This design was run with a modified .lib file in place of the original IHP SG13G2 PDK's. Gate delays, capacitances and power were changed (see the excerpt below), so these are not the results of the original IHP SG13G2. The PDK's .lef, .gds and wire RC files are unchanged.

<file path="config.mk">
export PLATFORM = ihp-sg13g2
export DESIGN_NAME = mux_dff_arbiter
export DESIGN_NICKNAME = d
export VERILOG_FILES = /design/src/rtl/mux_dff_arbiter.sv
export SDC_FILE = /design/constraint.sdc
export NUM_CORES = 1
export LEC_CHECK = 0
export ABC_AREA = 1
export CELL_PAD_IN_SITES_DETAIL_PLACEMENT = 0
export CELL_PAD_IN_SITES_GLOBAL_PLACEMENT = 1
export CORE_AREA = 24 24 87 90
export DETAILED_ROUTE_END_ITERATION = 10
export DIE_AREA = 0 0 111 114
export DONT_BUFFER_PORTS = 1
export LIB_FILES = /design/modified/sg13g2_stdcell_typ_1p20V_25C.lib
export PLACE_DENSITY_LB_ADDON = 0.2
export SLEW_MARGIN = 20
export SYNTH_ARGS = -nofsm -noshare
export SYNTH_HDL_FRONTEND = slang
export SYNTH_SLANG_ARGS = --single-unit
</file>
<file path="constraint.sdc">
create_clock -name clk -period 1.1 [get_ports clk]
set_clock_uncertainty 0.05 [all_clocks]
set_input_delay 0.165 -clock clk [delete_from_list [all_inputs] [get_ports clk]]
set_output_delay 0.165 -clock clk [all_outputs]
set_load 0.05 [all_outputs]
</file>
<file path="src/rtl/mux_dff_arbiter.sv">
// Two-requester round-robin arbiter owning a single muxed capture register.
// The owner's data is captured each cycle it requests; MAX_HOLD bounds ownership under contention.
module mux_dff_arbiter #(
  parameter int unsigned WIDTH    = 1,
  parameter int unsigned MAX_HOLD = 4
) (
  input  logic             clk,
  input  logic             rst,
  input  logic             req0,
  input  logic             req1,
  input  logic [WIDTH-1:0] d0,
  input  logic [WIDTH-1:0] d1,
  output logic             gnt0,
  output logic             gnt1,
  output logic             sel,
  output logic [WIDTH-1:0] q,
  output logic             q_valid,
  output logic [3:0]       hold_cnt
);

  localparam int unsigned   CNT_W    = 4;
  localparam logic [CNT_W-1:0] CNT_MAX  = CNT_W'(15);
  localparam logic [CNT_W-1:0] HOLD_LIM = CNT_W'(MAX_HOLD);

  typedef enum logic [1:0] {
    IDLE   = 2'd0,
    GRANT0 = 2'd1,
    GRANT1 = 2'd2
  } state_t;

  state_t             r_state;
  logic               r_last;
  logic [WIDTH-1:0]   r_q;
  logic               r_q_valid;
  logic [CNT_W-1:0]   r_hold;

  logic               w_own1;
  logic               w_req_own;
  logic               w_req_oth;
  logic [WIDTH-1:0]   w_d_own;
  logic [CNT_W-1:0]   w_cnt_inc;
  state_t             w_other;

  // Fold GRANT0/GRANT1 into "owner" and "other" views so one branch serves both.
  always_comb begin
    w_own1    = (r_state == GRANT1);
    w_req_own = w_own1 ? req1 : req0;
    w_req_oth = w_own1 ? req0 : req1;
    w_d_own   = w_own1 ? d1 : d0;
    w_other   = w_own1 ? GRANT0 : GRANT1;
    w_cnt_inc = (r_hold == CNT_MAX) ? r_hold : r_hold + CNT_W'(1);
  end

  always_ff @(posedge clk or negedge rst) begin
    if (!rst) begin
      r_state   <= IDLE;
      r_last    <= 1'b1;
      r_q       <= '0;
      r_q_valid <= 1'b0;
      r_hold    <= '0;
    end else begin
      case (r_state)
        IDLE: begin
          r_q_valid <= 1'b0;
          r_hold    <= '0;
          if (req0 && req1) begin
            r_state <= r_last ? GRANT0 : GRANT1;
          end else if (req0) begin
            r_state <= GRANT0;
          end else if (req1) begin
            r_state <= GRANT1;
          end
        end
        GRANT0, GRANT1: begin
          if (w_req_own) begin
            r_q       <= w_d_own;
            r_q_valid <= 1'b1;
            // Forced rotation uses the count including this edge's capture.
            if (w_req_oth && (w_cnt_inc >= HOLD_LIM)) begin
              r_state <= w_other;
              r_last  <= w_own1;
              r_hold  <= '0;
            end else begin
              r_hold  <= w_cnt_inc;
            end
          end else begin
            r_q_valid <= 1'b0;
            r_state   <= w_req_oth ? w_other : IDLE;
            r_last    <= w_own1;
            r_hold    <= '0;
          end
        end
        default: begin
          r_state   <= IDLE;
          r_q_valid <= 1'b0;
          r_hold    <= '0;
        end
      endcase
    end
  end

  assign gnt0     = (r_state == GRANT0);
  assign gnt1     = (r_state == GRANT1);
  assign sel      = (r_state == GRANT1);
  assign q        = r_q;
  assign q_valid  = r_q_valid;
  assign hold_cnt = r_hold;

endmodule

</file>
<file path="ihp-sg13g2_excerpts/config.mk">
# Some lines of ihp-sg13g2/config.mk
# A value set with ?= is a default, which the design's own settings replace.
export DONT_USE_CELLS += \
sg13g2_lgcp_1 \
sg13g2_sighold \
sg13g2_slgcp_1 \
sg13g2_dfrbp_2
export MIN_ROUTING_LAYER    ?= Metal2
export MAX_ROUTING_LAYER    ?= Metal5
</file>
<file path="ihp-sg13g2_excerpts/tech.lef">
# Some lines of ihp-sg13g2/lef/sg13g2_tech.lef
LAYER Metal2
  TYPE ROUTING ;
  DIRECTION VERTICAL ;
  PITCH 0.48 ;
  WIDTH 0.20 ;
END Metal2
LAYER Metal3
  TYPE ROUTING ;
  DIRECTION HORIZONTAL ;
  PITCH 0.42 ;
  WIDTH 0.20 ;
END Metal3
LAYER Metal4
  TYPE ROUTING ;
  DIRECTION VERTICAL ;
  PITCH 0.48 ;
  WIDTH 0.20 ;
END Metal4
LAYER Metal5
  TYPE ROUTING ;
  DIRECTION HORIZONTAL ;
  PITCH 0.42 ;
  WIDTH 0.20 ;
END Metal5
# Some lines of ihp-sg13g2/lef/sg13g2_stdcell.lef
SITE CoreSite
  CLASS CORE ;
  SIZE 0.48 BY 3.78 ;
END CoreSite
</file>
<file path="ihp-sg13g2_excerpts/setRC.tcl">
# Some lines of ihp-sg13g2/setRC.tcl
# Resistance in kohm and capacitance in pF, per um of wire. Final timing uses extracted values instead.
set_layer_rc -layer Metal2 -resistance 2.53519E-03 -capacitance 1.69121E-04
set_layer_rc -layer Metal3 -resistance 1.54329E-03 -capacitance 1.82832E-04
set_layer_rc -layer Metal4 -resistance 6.31424E-04 -capacitance 1.66454E-04
set_layer_rc -layer Metal5 -resistance 6.84051E-04 -capacitance 8.57431E-05
set_wire_rc -signal -resistance 2.07259E-03 -capacitance 1.73072E-04
set_wire_rc -clock -resistance 2.48603E-03 -capacitance 1.44812E-04
</file>
<file path="ihp-sg13g2_excerpts/modified/cells.lib">
/* modified .lib (not the original values) */
/* An excerpt, not the whole library; the values are the modified ones that the flow read. It holds,
   for a selection of cell families, the type with the most instances after synthesis. Some cells of
   the worst setup path after layout are included. Delay tables are given for some arcs of that
   path, cut to the rows and columns near its slews and loads. Further tables are examples, with
   their first few index points only. Everything else is left out. */
/* /design/modified/sg13g2_stdcell_typ_1p20V_25C.lib (modified) */
library (sg13g2_stdcell_typ_1p20V_25C) {
  delay_model : table_lookup;
  capacitive_load_unit (1,pf);
  leakage_power_unit : "1pW";
  time_unit : "1ns";
  voltage_unit : "1V";
  nom_voltage : 1.2;
  power_lut_template (POWER_7x7ds1) {
    variable_1 : input_transition_time;
    variable_2 : total_output_net_capacitance;
  }
  lu_table_template (TIMING_DELAY_7x7ds1) {
    variable_1 : input_net_transition;
    variable_2 : total_output_net_capacitance;
  }
  power_lut_template (passive_POWER_7x1ds1) {
    variable_1 : input_transition_time;
  }
  cell (sg13g2_a21oi_1) {
    area : 9.072;
    cell_leakage_power : 54.949;
    pin (Y) {
      direction : "output";
      function : "!((A1*A2)+B1)";
      timing () {
        related_pin : "A1";
        timing_sense : negative_unate;
        timing_type : combinational;
        cell_rise (TIMING_DELAY_7x7ds1) {
          index_1 ("0.0186, 0.0966");
          index_2 ("0.001, 0.0234");
          values ( \
            "0.0501939, 0.191212", \
            "0.0777331, 0.225943" \
          );
        }
      }
    }
    pin (A1) {
      direction : "input";
      capacitance : 0.00283308;
    }
    pin (A2) {
      direction : "input";
      capacitance : 0.00286652;
    }
    pin (B1) {
      direction : "input";
      capacitance : 0.00270559;
    }
  }
  cell (sg13g2_buf_1) {
    area : 7.2576;
    cell_leakage_power : 55.1585;
    pin (X) {
      direction : "output";
      function : "A";
    }
    pin (A) {
      direction : "input";
      capacitance : 0.00210495;
    }
  }
  cell (sg13g2_buf_2) {
    area : 9.072;
    pin (X) {
      direction : "output";
      function : "A";
      timing () {
        related_pin : "A";
        timing_sense : positive_unate;
        timing_type : combinational;
        cell_rise (TIMING_DELAY_7x7ds1) {
          index_1 ("0.0186, 0.0966");
          index_2 ("0.078, 0.1296, 0.216");
          values ( \
            "0.175066, 0.249176, 0.373184", \
            "0.214693, 0.288751, 0.412521" \
          );
        }
      }
    }
    pin (A) {
      direction : "input";
      capacitance : 0.00243591;
    }
  }
  cell (sg13g2_dfrbpq_1) {
    area : 48.9888;
    cell_leakage_power : 382.887;
    pin (Q) {
      direction : "output";
      function : "IQ";
      timing () {
        related_pin : "CLK";
        timing_sense : non_unate;
        timing_type : rising_edge;
        cell_rise (TIMING_DELAY_7x7ds1) {
          index_1 ("0.0186, 0.0966");
          index_2 ("0.001, 0.0234, 0.039");
          values ( \
            "0.114108, 0.161736, 0.193357", \
            "0.141535, 0.189582, 0.221288" \
          );
        }
      }
    }
    pin (CLK) {
      direction : "input";
      capacitance : 0.00285277;
      internal_power () {
        rise_power (passive_POWER_7x1ds1) {
          index_1 ("0.0186, 0.0966");
          values ( \
            "0.010384, 0.0100209" \
          );
        }
      }
    }
    pin (D) {
      direction : "input";
      capacitance : 0.00146221;
    }
    pin (RESET_B) {
      direction : "input";
      capacitance : 0.00523926;
    }
    ff (IQ,IQN) {
      clear : "RESET_B'";
      clocked_on : "CLK";
      next_state : "D";
    }
  }
  cell (sg13g2_inv_1) {
    area : 5.4432;
    cell_leakage_power : 33.3917;
    pin (Y) {
      direction : "output";
      function : "!(A)";
      timing () {
        related_pin : "A";
        timing_sense : negative_unate;
        timing_type : combinational;
        cell_rise (TIMING_DELAY_7x7ds1) {
          index_1 ("0.0186, 0.0966, 0.174");
          index_2 ("0.001, 0.0234");
          values ( \
            "0.0146009, 0.0602768", \
            "0.0282817, 0.0904391", \
            "0.0351161, 0.114331" \
          );
        }
      }
      internal_power () {
        related_pin : "A";
        rise_power (POWER_7x7ds1) {
          index_1 ("0.0186, 0.0966, 0.174");
          index_2 ("0.001, 0.0234, 0.039");
          values ( \
            "0.000911022, 0.00117152, 0.00116794", \
            "0.000910752, 0.00102651, 0.00107251", \
            "0.00102084, 0.00099309, 0.00102088" \
          );
        }
      }
    }
    pin (A) {
      direction : "input";
      capacitance : 0.00346961;
    }
  }
  cell (sg13g2_nand2_1) {
    area : 7.2576;
    cell_leakage_power : 69.8712;
    pin (Y) {
      direction : "output";
      function : "!(A*B)";
      timing () {
        related_pin : "A";
        timing_sense : negative_unate;
        timing_type : combinational;
        cell_rise (TIMING_DELAY_7x7ds1) {
          index_1 ("0.0186, 0.0966, 0.174");
          index_2 ("0.001, 0.0234, 0.039");
          values ( \
            "0.0238539, 0.0912033, 0.136601", \
            "0.0458909, 0.135989, 0.183006", \
            "0.0568883, 0.171473, 0.224106" \
          );
        }
      }
    }
    pin (A) {
      direction : "input";
      capacitance : 0.00259734;
    }
    pin (B) {
      direction : "input";
      capacitance : 0.00268031;
    }
  }
  cell (sg13g2_nor2_1) {
    area : 7.2576;
    cell_leakage_power : 33.9986;
    pin (Y) {
      direction : "output";
      function : "!(A+B)";
      internal_power () {
        related_pin : "B";
        rise_power (POWER_7x7ds1) {
          index_1 ("0.0186, 0.0966, 0.174");
          index_2 ("0.001, 0.0234, 0.039");
          values ( \
            "0.00161027, 0.00191146, 0.00191327", \
            "0.00155014, 0.00172886, 0.00175447", \
            "0.00166122, 0.00171292, 0.00172664" \
          );
        }
      }
    }
    pin (A) {
      direction : "input";
      capacitance : 0.00422655;
    }
    pin (B) {
      direction : "input";
      capacitance : 0.00405749;
    }
  }
  cell (sg13g2_nor2b_2) {
    area : 12.7008;
    pin (Y) {
      direction : "output";
      function : "!(A+!B_N)";
      timing () {
        related_pin : "B_N";
        timing_sense : positive_unate;
        timing_type : combinational;
        cell_rise (TIMING_DELAY_7x7ds1) {
          index_1 ("0.0186, 0.0966, 0.174");
          index_2 ("0.001, 0.0468");
          values ( \
            "0.0549901, 0.149787", \
            "0.0816088, 0.176489", \
            "0.099281, 0.194716" \
          );
        }
      }
    }
    pin (A) {
      direction : "input";
      capacitance : 0.00788359;
    }
    pin (B_N) {
      direction : "input";
      capacitance : 0.00372585;
    }
  }
  cell (sg13g2_o21ai_1) {
    area : 9.072;
    cell_leakage_power : 108.91;
    pin (Y) {
      direction : "output";
      function : "!((A1+A2)*B1)";
      timing () {
        related_pin : "A1";
        timing_sense : negative_unate;
        timing_type : combinational;
        cell_rise (TIMING_DELAY_7x7ds1) {
          index_1 ("0.0186, 0.0966, 0.174");
          index_2 ("0.001, 0.0234, 0.039");
          values ( \
            "0.05481, 0.183374, 0.271407", \
            "0.0781856, 0.209946, 0.298211", \
            "0.0933849, 0.232687, 0.321275" \
          );
        }
      }
    }
    pin (A1) {
      direction : "input";
      capacitance : 0.00370871;
    }
    pin (A2) {
      direction : "input";
      capacitance : 0.00367466;
    }
    pin (B1) {
      direction : "input";
      capacitance : 0.00353059;
    }
  }
}
</file>
# results with the modified .lib
# --- Word level (Yosys, flattened, before mapping) ---
# Cells that the tools add are included.
totals:
  ff_bits: 9
  latch_bits: 0
  mem_bits_rw: 0
  rom_bits: 0
  input_bits: 6
  out_inout_bits: 9
  elab_cells: 40
  mem_count: 0
op_classes:
  n_addsub: 1
  multipliers: 0
  div_mod_pow: 0
  order_cmp: 1
  eq_ne: 6
  shifts: 0
  mux: 20
  bitwise_logic: 0
  reduce_logical: 7
ops:
  columns: ["cell", "count"]
  rows:
  - ["$mux W2", 8]
  - ["$mux W4", 4]
  - ["$mux W1", 7]
  - ["$reduce_and A2 Y1", 3]
  - ["$add A4 B1 Y4 const B", 1]
  - ["$eq A4 B4 Y1 const B", 1]
  - ["$ge A4 B3 Y1 const B", 1]
  - ["$ne A4 B4 Y1 const B", 1]
  - ["$pmux W2 S2", 1]
  - ["$ne A3 B3 Y1 const B", 1]
  - ["$eq A2 B1 Y1 const B", 1]
  - ["$eq A2 B2 Y1 const B", 1]
  - ["$logic_and A1 B1 Y1", 2]
  - ["$logic_not A2 Y1", 1]
  - ["$ne A2 B1 Y1 const B", 1]
  - ["$reduce_or A2 Y1", 1]

# --- Longest topological paths before layout ---
depth:
  ltp_word: 7
  depth_mapped: 10
  depth_no_buf: 10

# --- Worst setup path after synthesis ---
# No wires, ideal clock.
synth_path:
  path_type: "reg2out"
  startpoint: "reg r_state[1]"
  endpoint: "out sel"
  t_arrival_ns: 0.626
  t_required_ns: 0.885
  path_slack_ns: 0.259
  stages_incl_launch_ff: 3
  n_path_buf: 1
  cell_sequence: "dfrbpq_1 -> nor2b_2 -> buf_1"
synth_between:
  elab_chain_cells: 1
synth_rtl:
  columns: ["element", "line", "text"]
  rows:
  - ["start: declaration", "31", "state_t r_state;"]
  - ["start signal: assignment", "67", "r_state <= r_last ? GRANT0 : GRANT1;"]
  - ["start signal: assignment", "80", "r_state <= w_other;"]
  - ["start signal: assignment", "88", "r_state <= w_req_oth ? w_other : IDLE;"]
  - ["$eq A2 B2 Y1", null, null]
  - ["end: declaration", "15", "output logic sel,"]
# Every way passes these cells.

# --- Final worst setup path ---
layout_path:
  startpoint: "reg r_state[1]"
  endpoint: "out gnt1"
layout_between:
  elab_chain_cells: 1
layout_rtl:
  columns: ["element", "line", "text"]
  rows:
  - ["$eq A2 B2 Y1", "103", "assign gnt1 = (r_state == GRANT1);"]
  - ["end: declaration", "14", "output logic gnt1,"]
# Every way passes these cells.

# --- Cells and area after synthesis, for the excerpt's cell types ---
synth_cell_usage:
  columns: ["cell_type", "count", "area_um2"]
  rows:
  - ["nor2_1", 19, 137.9]
  - ["inv_1", 14, 76.2]
  - ["dfrbpq_1", 9, 440.9]
  - ["nor2b_2", 3, 38.1]
  - ["a21oi_1", 3, 27.2]
  - ["o21ai_1", 2, 18.1]
  - ["nand2_1", 2, 14.5]
  - ["buf_1", 1, 7.3]
  - ["other types (10)", 26, 257.6]
  - ["total", 79, 1017.8]

# --- Worst setup path after layout, arc by arc ---
# Loads are pin plus wire capacitance. Wire resistance can move a delay away from a plain table lookup.
layout_launch:
  path_type: "reg2out"
  launch_clock_arrival_ns: 0.1551
layout_arcs:
  columns: ["cell_type", "arc", "edge_in_out", "input_wire_delay_ns", "in_slew_ns", "fanout", "load_cap_pF", "cell_delay_ns"]
  rows:
  - ["dfrbpq_1", "CLK -> Q", "rise -> rise", 0.0000, 0.0548, 5, 0.0300, 0.1878]
  - ["nor2b_2", "B_N -> Y", "rise -> rise", 0.0005, 0.0931, 5, 0.0243, 0.1285]
  - ["buf_2", "A -> X", "rise -> rise", 0.0002, 0.0836, 2, 0.1028, 0.2425]
layout_path_end:
  t_arrival_ns: 0.7162
  t_required_ns: 0.8850
  path_slack_ns: 0.1688

# results with the modified .lib
==> impl_results.md <==
* CTS root buffer: buf_2
* Metal2 WL at 940 µm
* H-tree depth at 1
* # clock sinks at 9
* Critical path endpoint category: output port
* Critical path fanouts, max at 5
* Lkg Pwr at 92.88 nW
* CP arrival at 0.72 ns
* Global-route wire length before repair at 2.757 mm
* Initial DRC Count at 13
* Max-fanout violation count at 0
* Metal3 routed WL at 880 µm
* Largest area contributor in the netlist: dfrbpq_1
* Pre-antenna DRT Iters at 4
* CP delay by family, top: buffers and inverters
* Unrepaired setup endpoints after global routing: no
* I/O Buffers at 0
* Final period utilization at 84.66%
* TritonCTS clock tree: done
* # Taps at 0
* Mux cell area share after synthesis at 0%
* Worst slew pin tran at 0.2988 ns
* Total Routing Usage GR at 2.095%
* Max Cap Violations at 0
* CTS Hold Bufs at 0
* Cell Chain, Critical Path: nor2b_2 -> buf_2
* Setup ws final at 0.1688 ns
* Slowest cell on the critical path: buf_2
* Synth Cell Area at 0.001018 mm²
* Drt total wl at 1.823 mm
* Die X at 111 µm
* Crit path launch type: register
* PwrDens at 1186 mW/mm²
* Final Slew Violations at 0
* Clock-pin slew of the registers on the worst-case setup and hold paths at 0.06 ns
* CP max stage delay at 0.24 ns
* Grt total ovfl at 0
* Simple-Gate Fraction of Synth Area at 37.61%
* Warnings from Yosys at 1
* Final setup fails at 0
* Clock Path Buffers at 2
* Final setup TNS at 0 ns
* WL Metal4 at 2 µm
* Avg Vias per Cell at 5.149
* Die H at 114 µm
* Synth Net Count at 85
* Status: completed
* Place WS at 0.3370 ns
* Post-Synthesis Cells at 79
* Cts repair resizes at 0
* Req. time, crit path at 0.88 ns
* Synth Area per Inst at 12.88 µm²
* Max VDD drop at 0.004565 V
* Main combinational cell family by area after synthesis: simple AND/OR/NAND/NOR gates
* Post-synthesis register bit count at 9
* Initial Util at 26.77%
* Final nets at 94
* Top cells by area, synth: dfrbpq_1 (43%), nor2_1 (14%), inv_1 (7.5%), nor2_2 (6.4%), nor2b_1 (4.5%)
* Post-CTS Setup Inserts at 0
* Post-synth top area share at 43.32%
* Pin count of the biggest net entering global routing at 10
* Wirelength per Cell at 20.95 µm
* Vias in the first global route at 422
* Netlist cell types at 18
* Final HPWL DP at 1.494 mm
* Most instantiated cells after synthesis: nor2_1 (19), inv_1 (14), dfrbpq_1 (9)
* I/O Pins at 15
* Compound-Gate Fraction of Synth Area at 6.948%
* Most frequent cell after synthesis: nor2_1
* Via count at 448
* Crit path kind: register to output port
* Area delta synth->final at 6.239%
* Minimum clock period at 0.9312 ns
* Crit path buffers/inverters at 1
* Max Clock Freq at 1074 MHz
* Ys flop type: dfrbpq_1
* Xor/xnor share of the synthesized area at 0%
* Ant diodes at 0
* Share of cells above drive strength 1 at 24.14%
* Hold Vio Cnt, Final at 0
* CTS buffer count at 3
* Final Wtd Congestion at 0.5041
* Core Footprint at 0.003803 mm²
* Site Rows at 16
* DRC violations left at 0
* Register area share after synthesis at 43.32%
* Antenna violations before repair at 0
* Slew margin rel. at 88.08%
* DIE AREA at 0.01265 mm²
* Antenna viol nets, final at 0
* Hold WC Path Type: input port to async pin
* Clock Latency Late Sink at 0.16 ns
## cell type report
class | instances | area [µm²]
flip-flops and latches | 9 | 440.9
clock inverters | 1 | 5.443
inverters | 19 | 116.1
multi-input cells | 50 | 453.6
clock buffers | 3 | 27.22
repair buffers | 5 | 38.10
fillers | 276 | 2722
## routing by layer
metal	share of wire (%)	track usage [%]
Metal3	48	3.581
Metal4	0.11	0.03857
Metal5	0	0
Metal2	52	4.936
## flip-flops by register name (all words and copies together), names as in the netlist
name,cells
hold_cnt,4
r_state,2
q,1
q_valid,1
r_last,1
## cell families (layout without fill, tap and decap cells)
kind of cell / Yosys count / count (layout)
and+or+nand+nor: 43 / 43
DFF: 9 / 9
buffers and inverters: 20 / 28
AOI/OAI and AO/OA: 7 / 7
## layout by cell type (no fill, tap or decap)
cell      netlist  routed
inv_2           4       4
a21oi_1         3       3
nor2_2          6       6
o21ai_1         2       2
nor2_1         19      19
nor2b_1         5       5
nand2_2         1       1
nor3_1          5       5
nand2b_1        1       1
nor3_2          1       1
nand2_1         2       2
buf_2           0       4
dfrbpq_1        9       9
inv_1          14      15
a22oi_1         1       1
inv_4           1       1
nor2b_2         3       3
buf_1           1       4
a21oi_2         1       1
## power by group
group          total (mW)  switching [mW]  internal [mW]
clock network       0.108          0.0680         0.0401
registers           0.663           0.108          0.555
logic               0.512           0.381          0.131
total                1.28           0.557          0.726
## worst register-to-register path, delay by kind of cell (launching register included)
| kind | cells | stage delay, ns |
|---|---|---|
| and+or+nand+nor | 6 | 0.41 |
| DFF | 1 | 0.19 |
| buffers and inverters | 2 | 0.04 |
## through the flow
stage          std cells  cell area [µm²]  util (%)  hold slack, ns  power (mW)
2_1_floorplan         79             1018         -          0.1858       1.092
3_5_place_dp          83             1049     27.58          0.1918       1.191
6_report              87             1081     28.44         0.02601       1.283
3_3_place_gp          83             1049     27.58          0.1915       1.198
5_1_grt               87             1081     28.44         0.01169       1.383
4_1_cts               87             1081     28.44         0.02050       1.305
## path summary, 6_finish.rpt
check	start	end	slack [ns]	cells after the start
worst min register to register	r_last	r_last	0.21	3
max in group asynchronous	rst	r_last	0.96	0
min in group clk	d0	q	0.09	2
worst min-delay path	rst	q_valid	0.03	0
worst max register to register	r_state[1]	r_last	0.34	8
worst max-delay path	r_state[1]	gnt1	0.17	2
(Power assumes the default switching activity.)
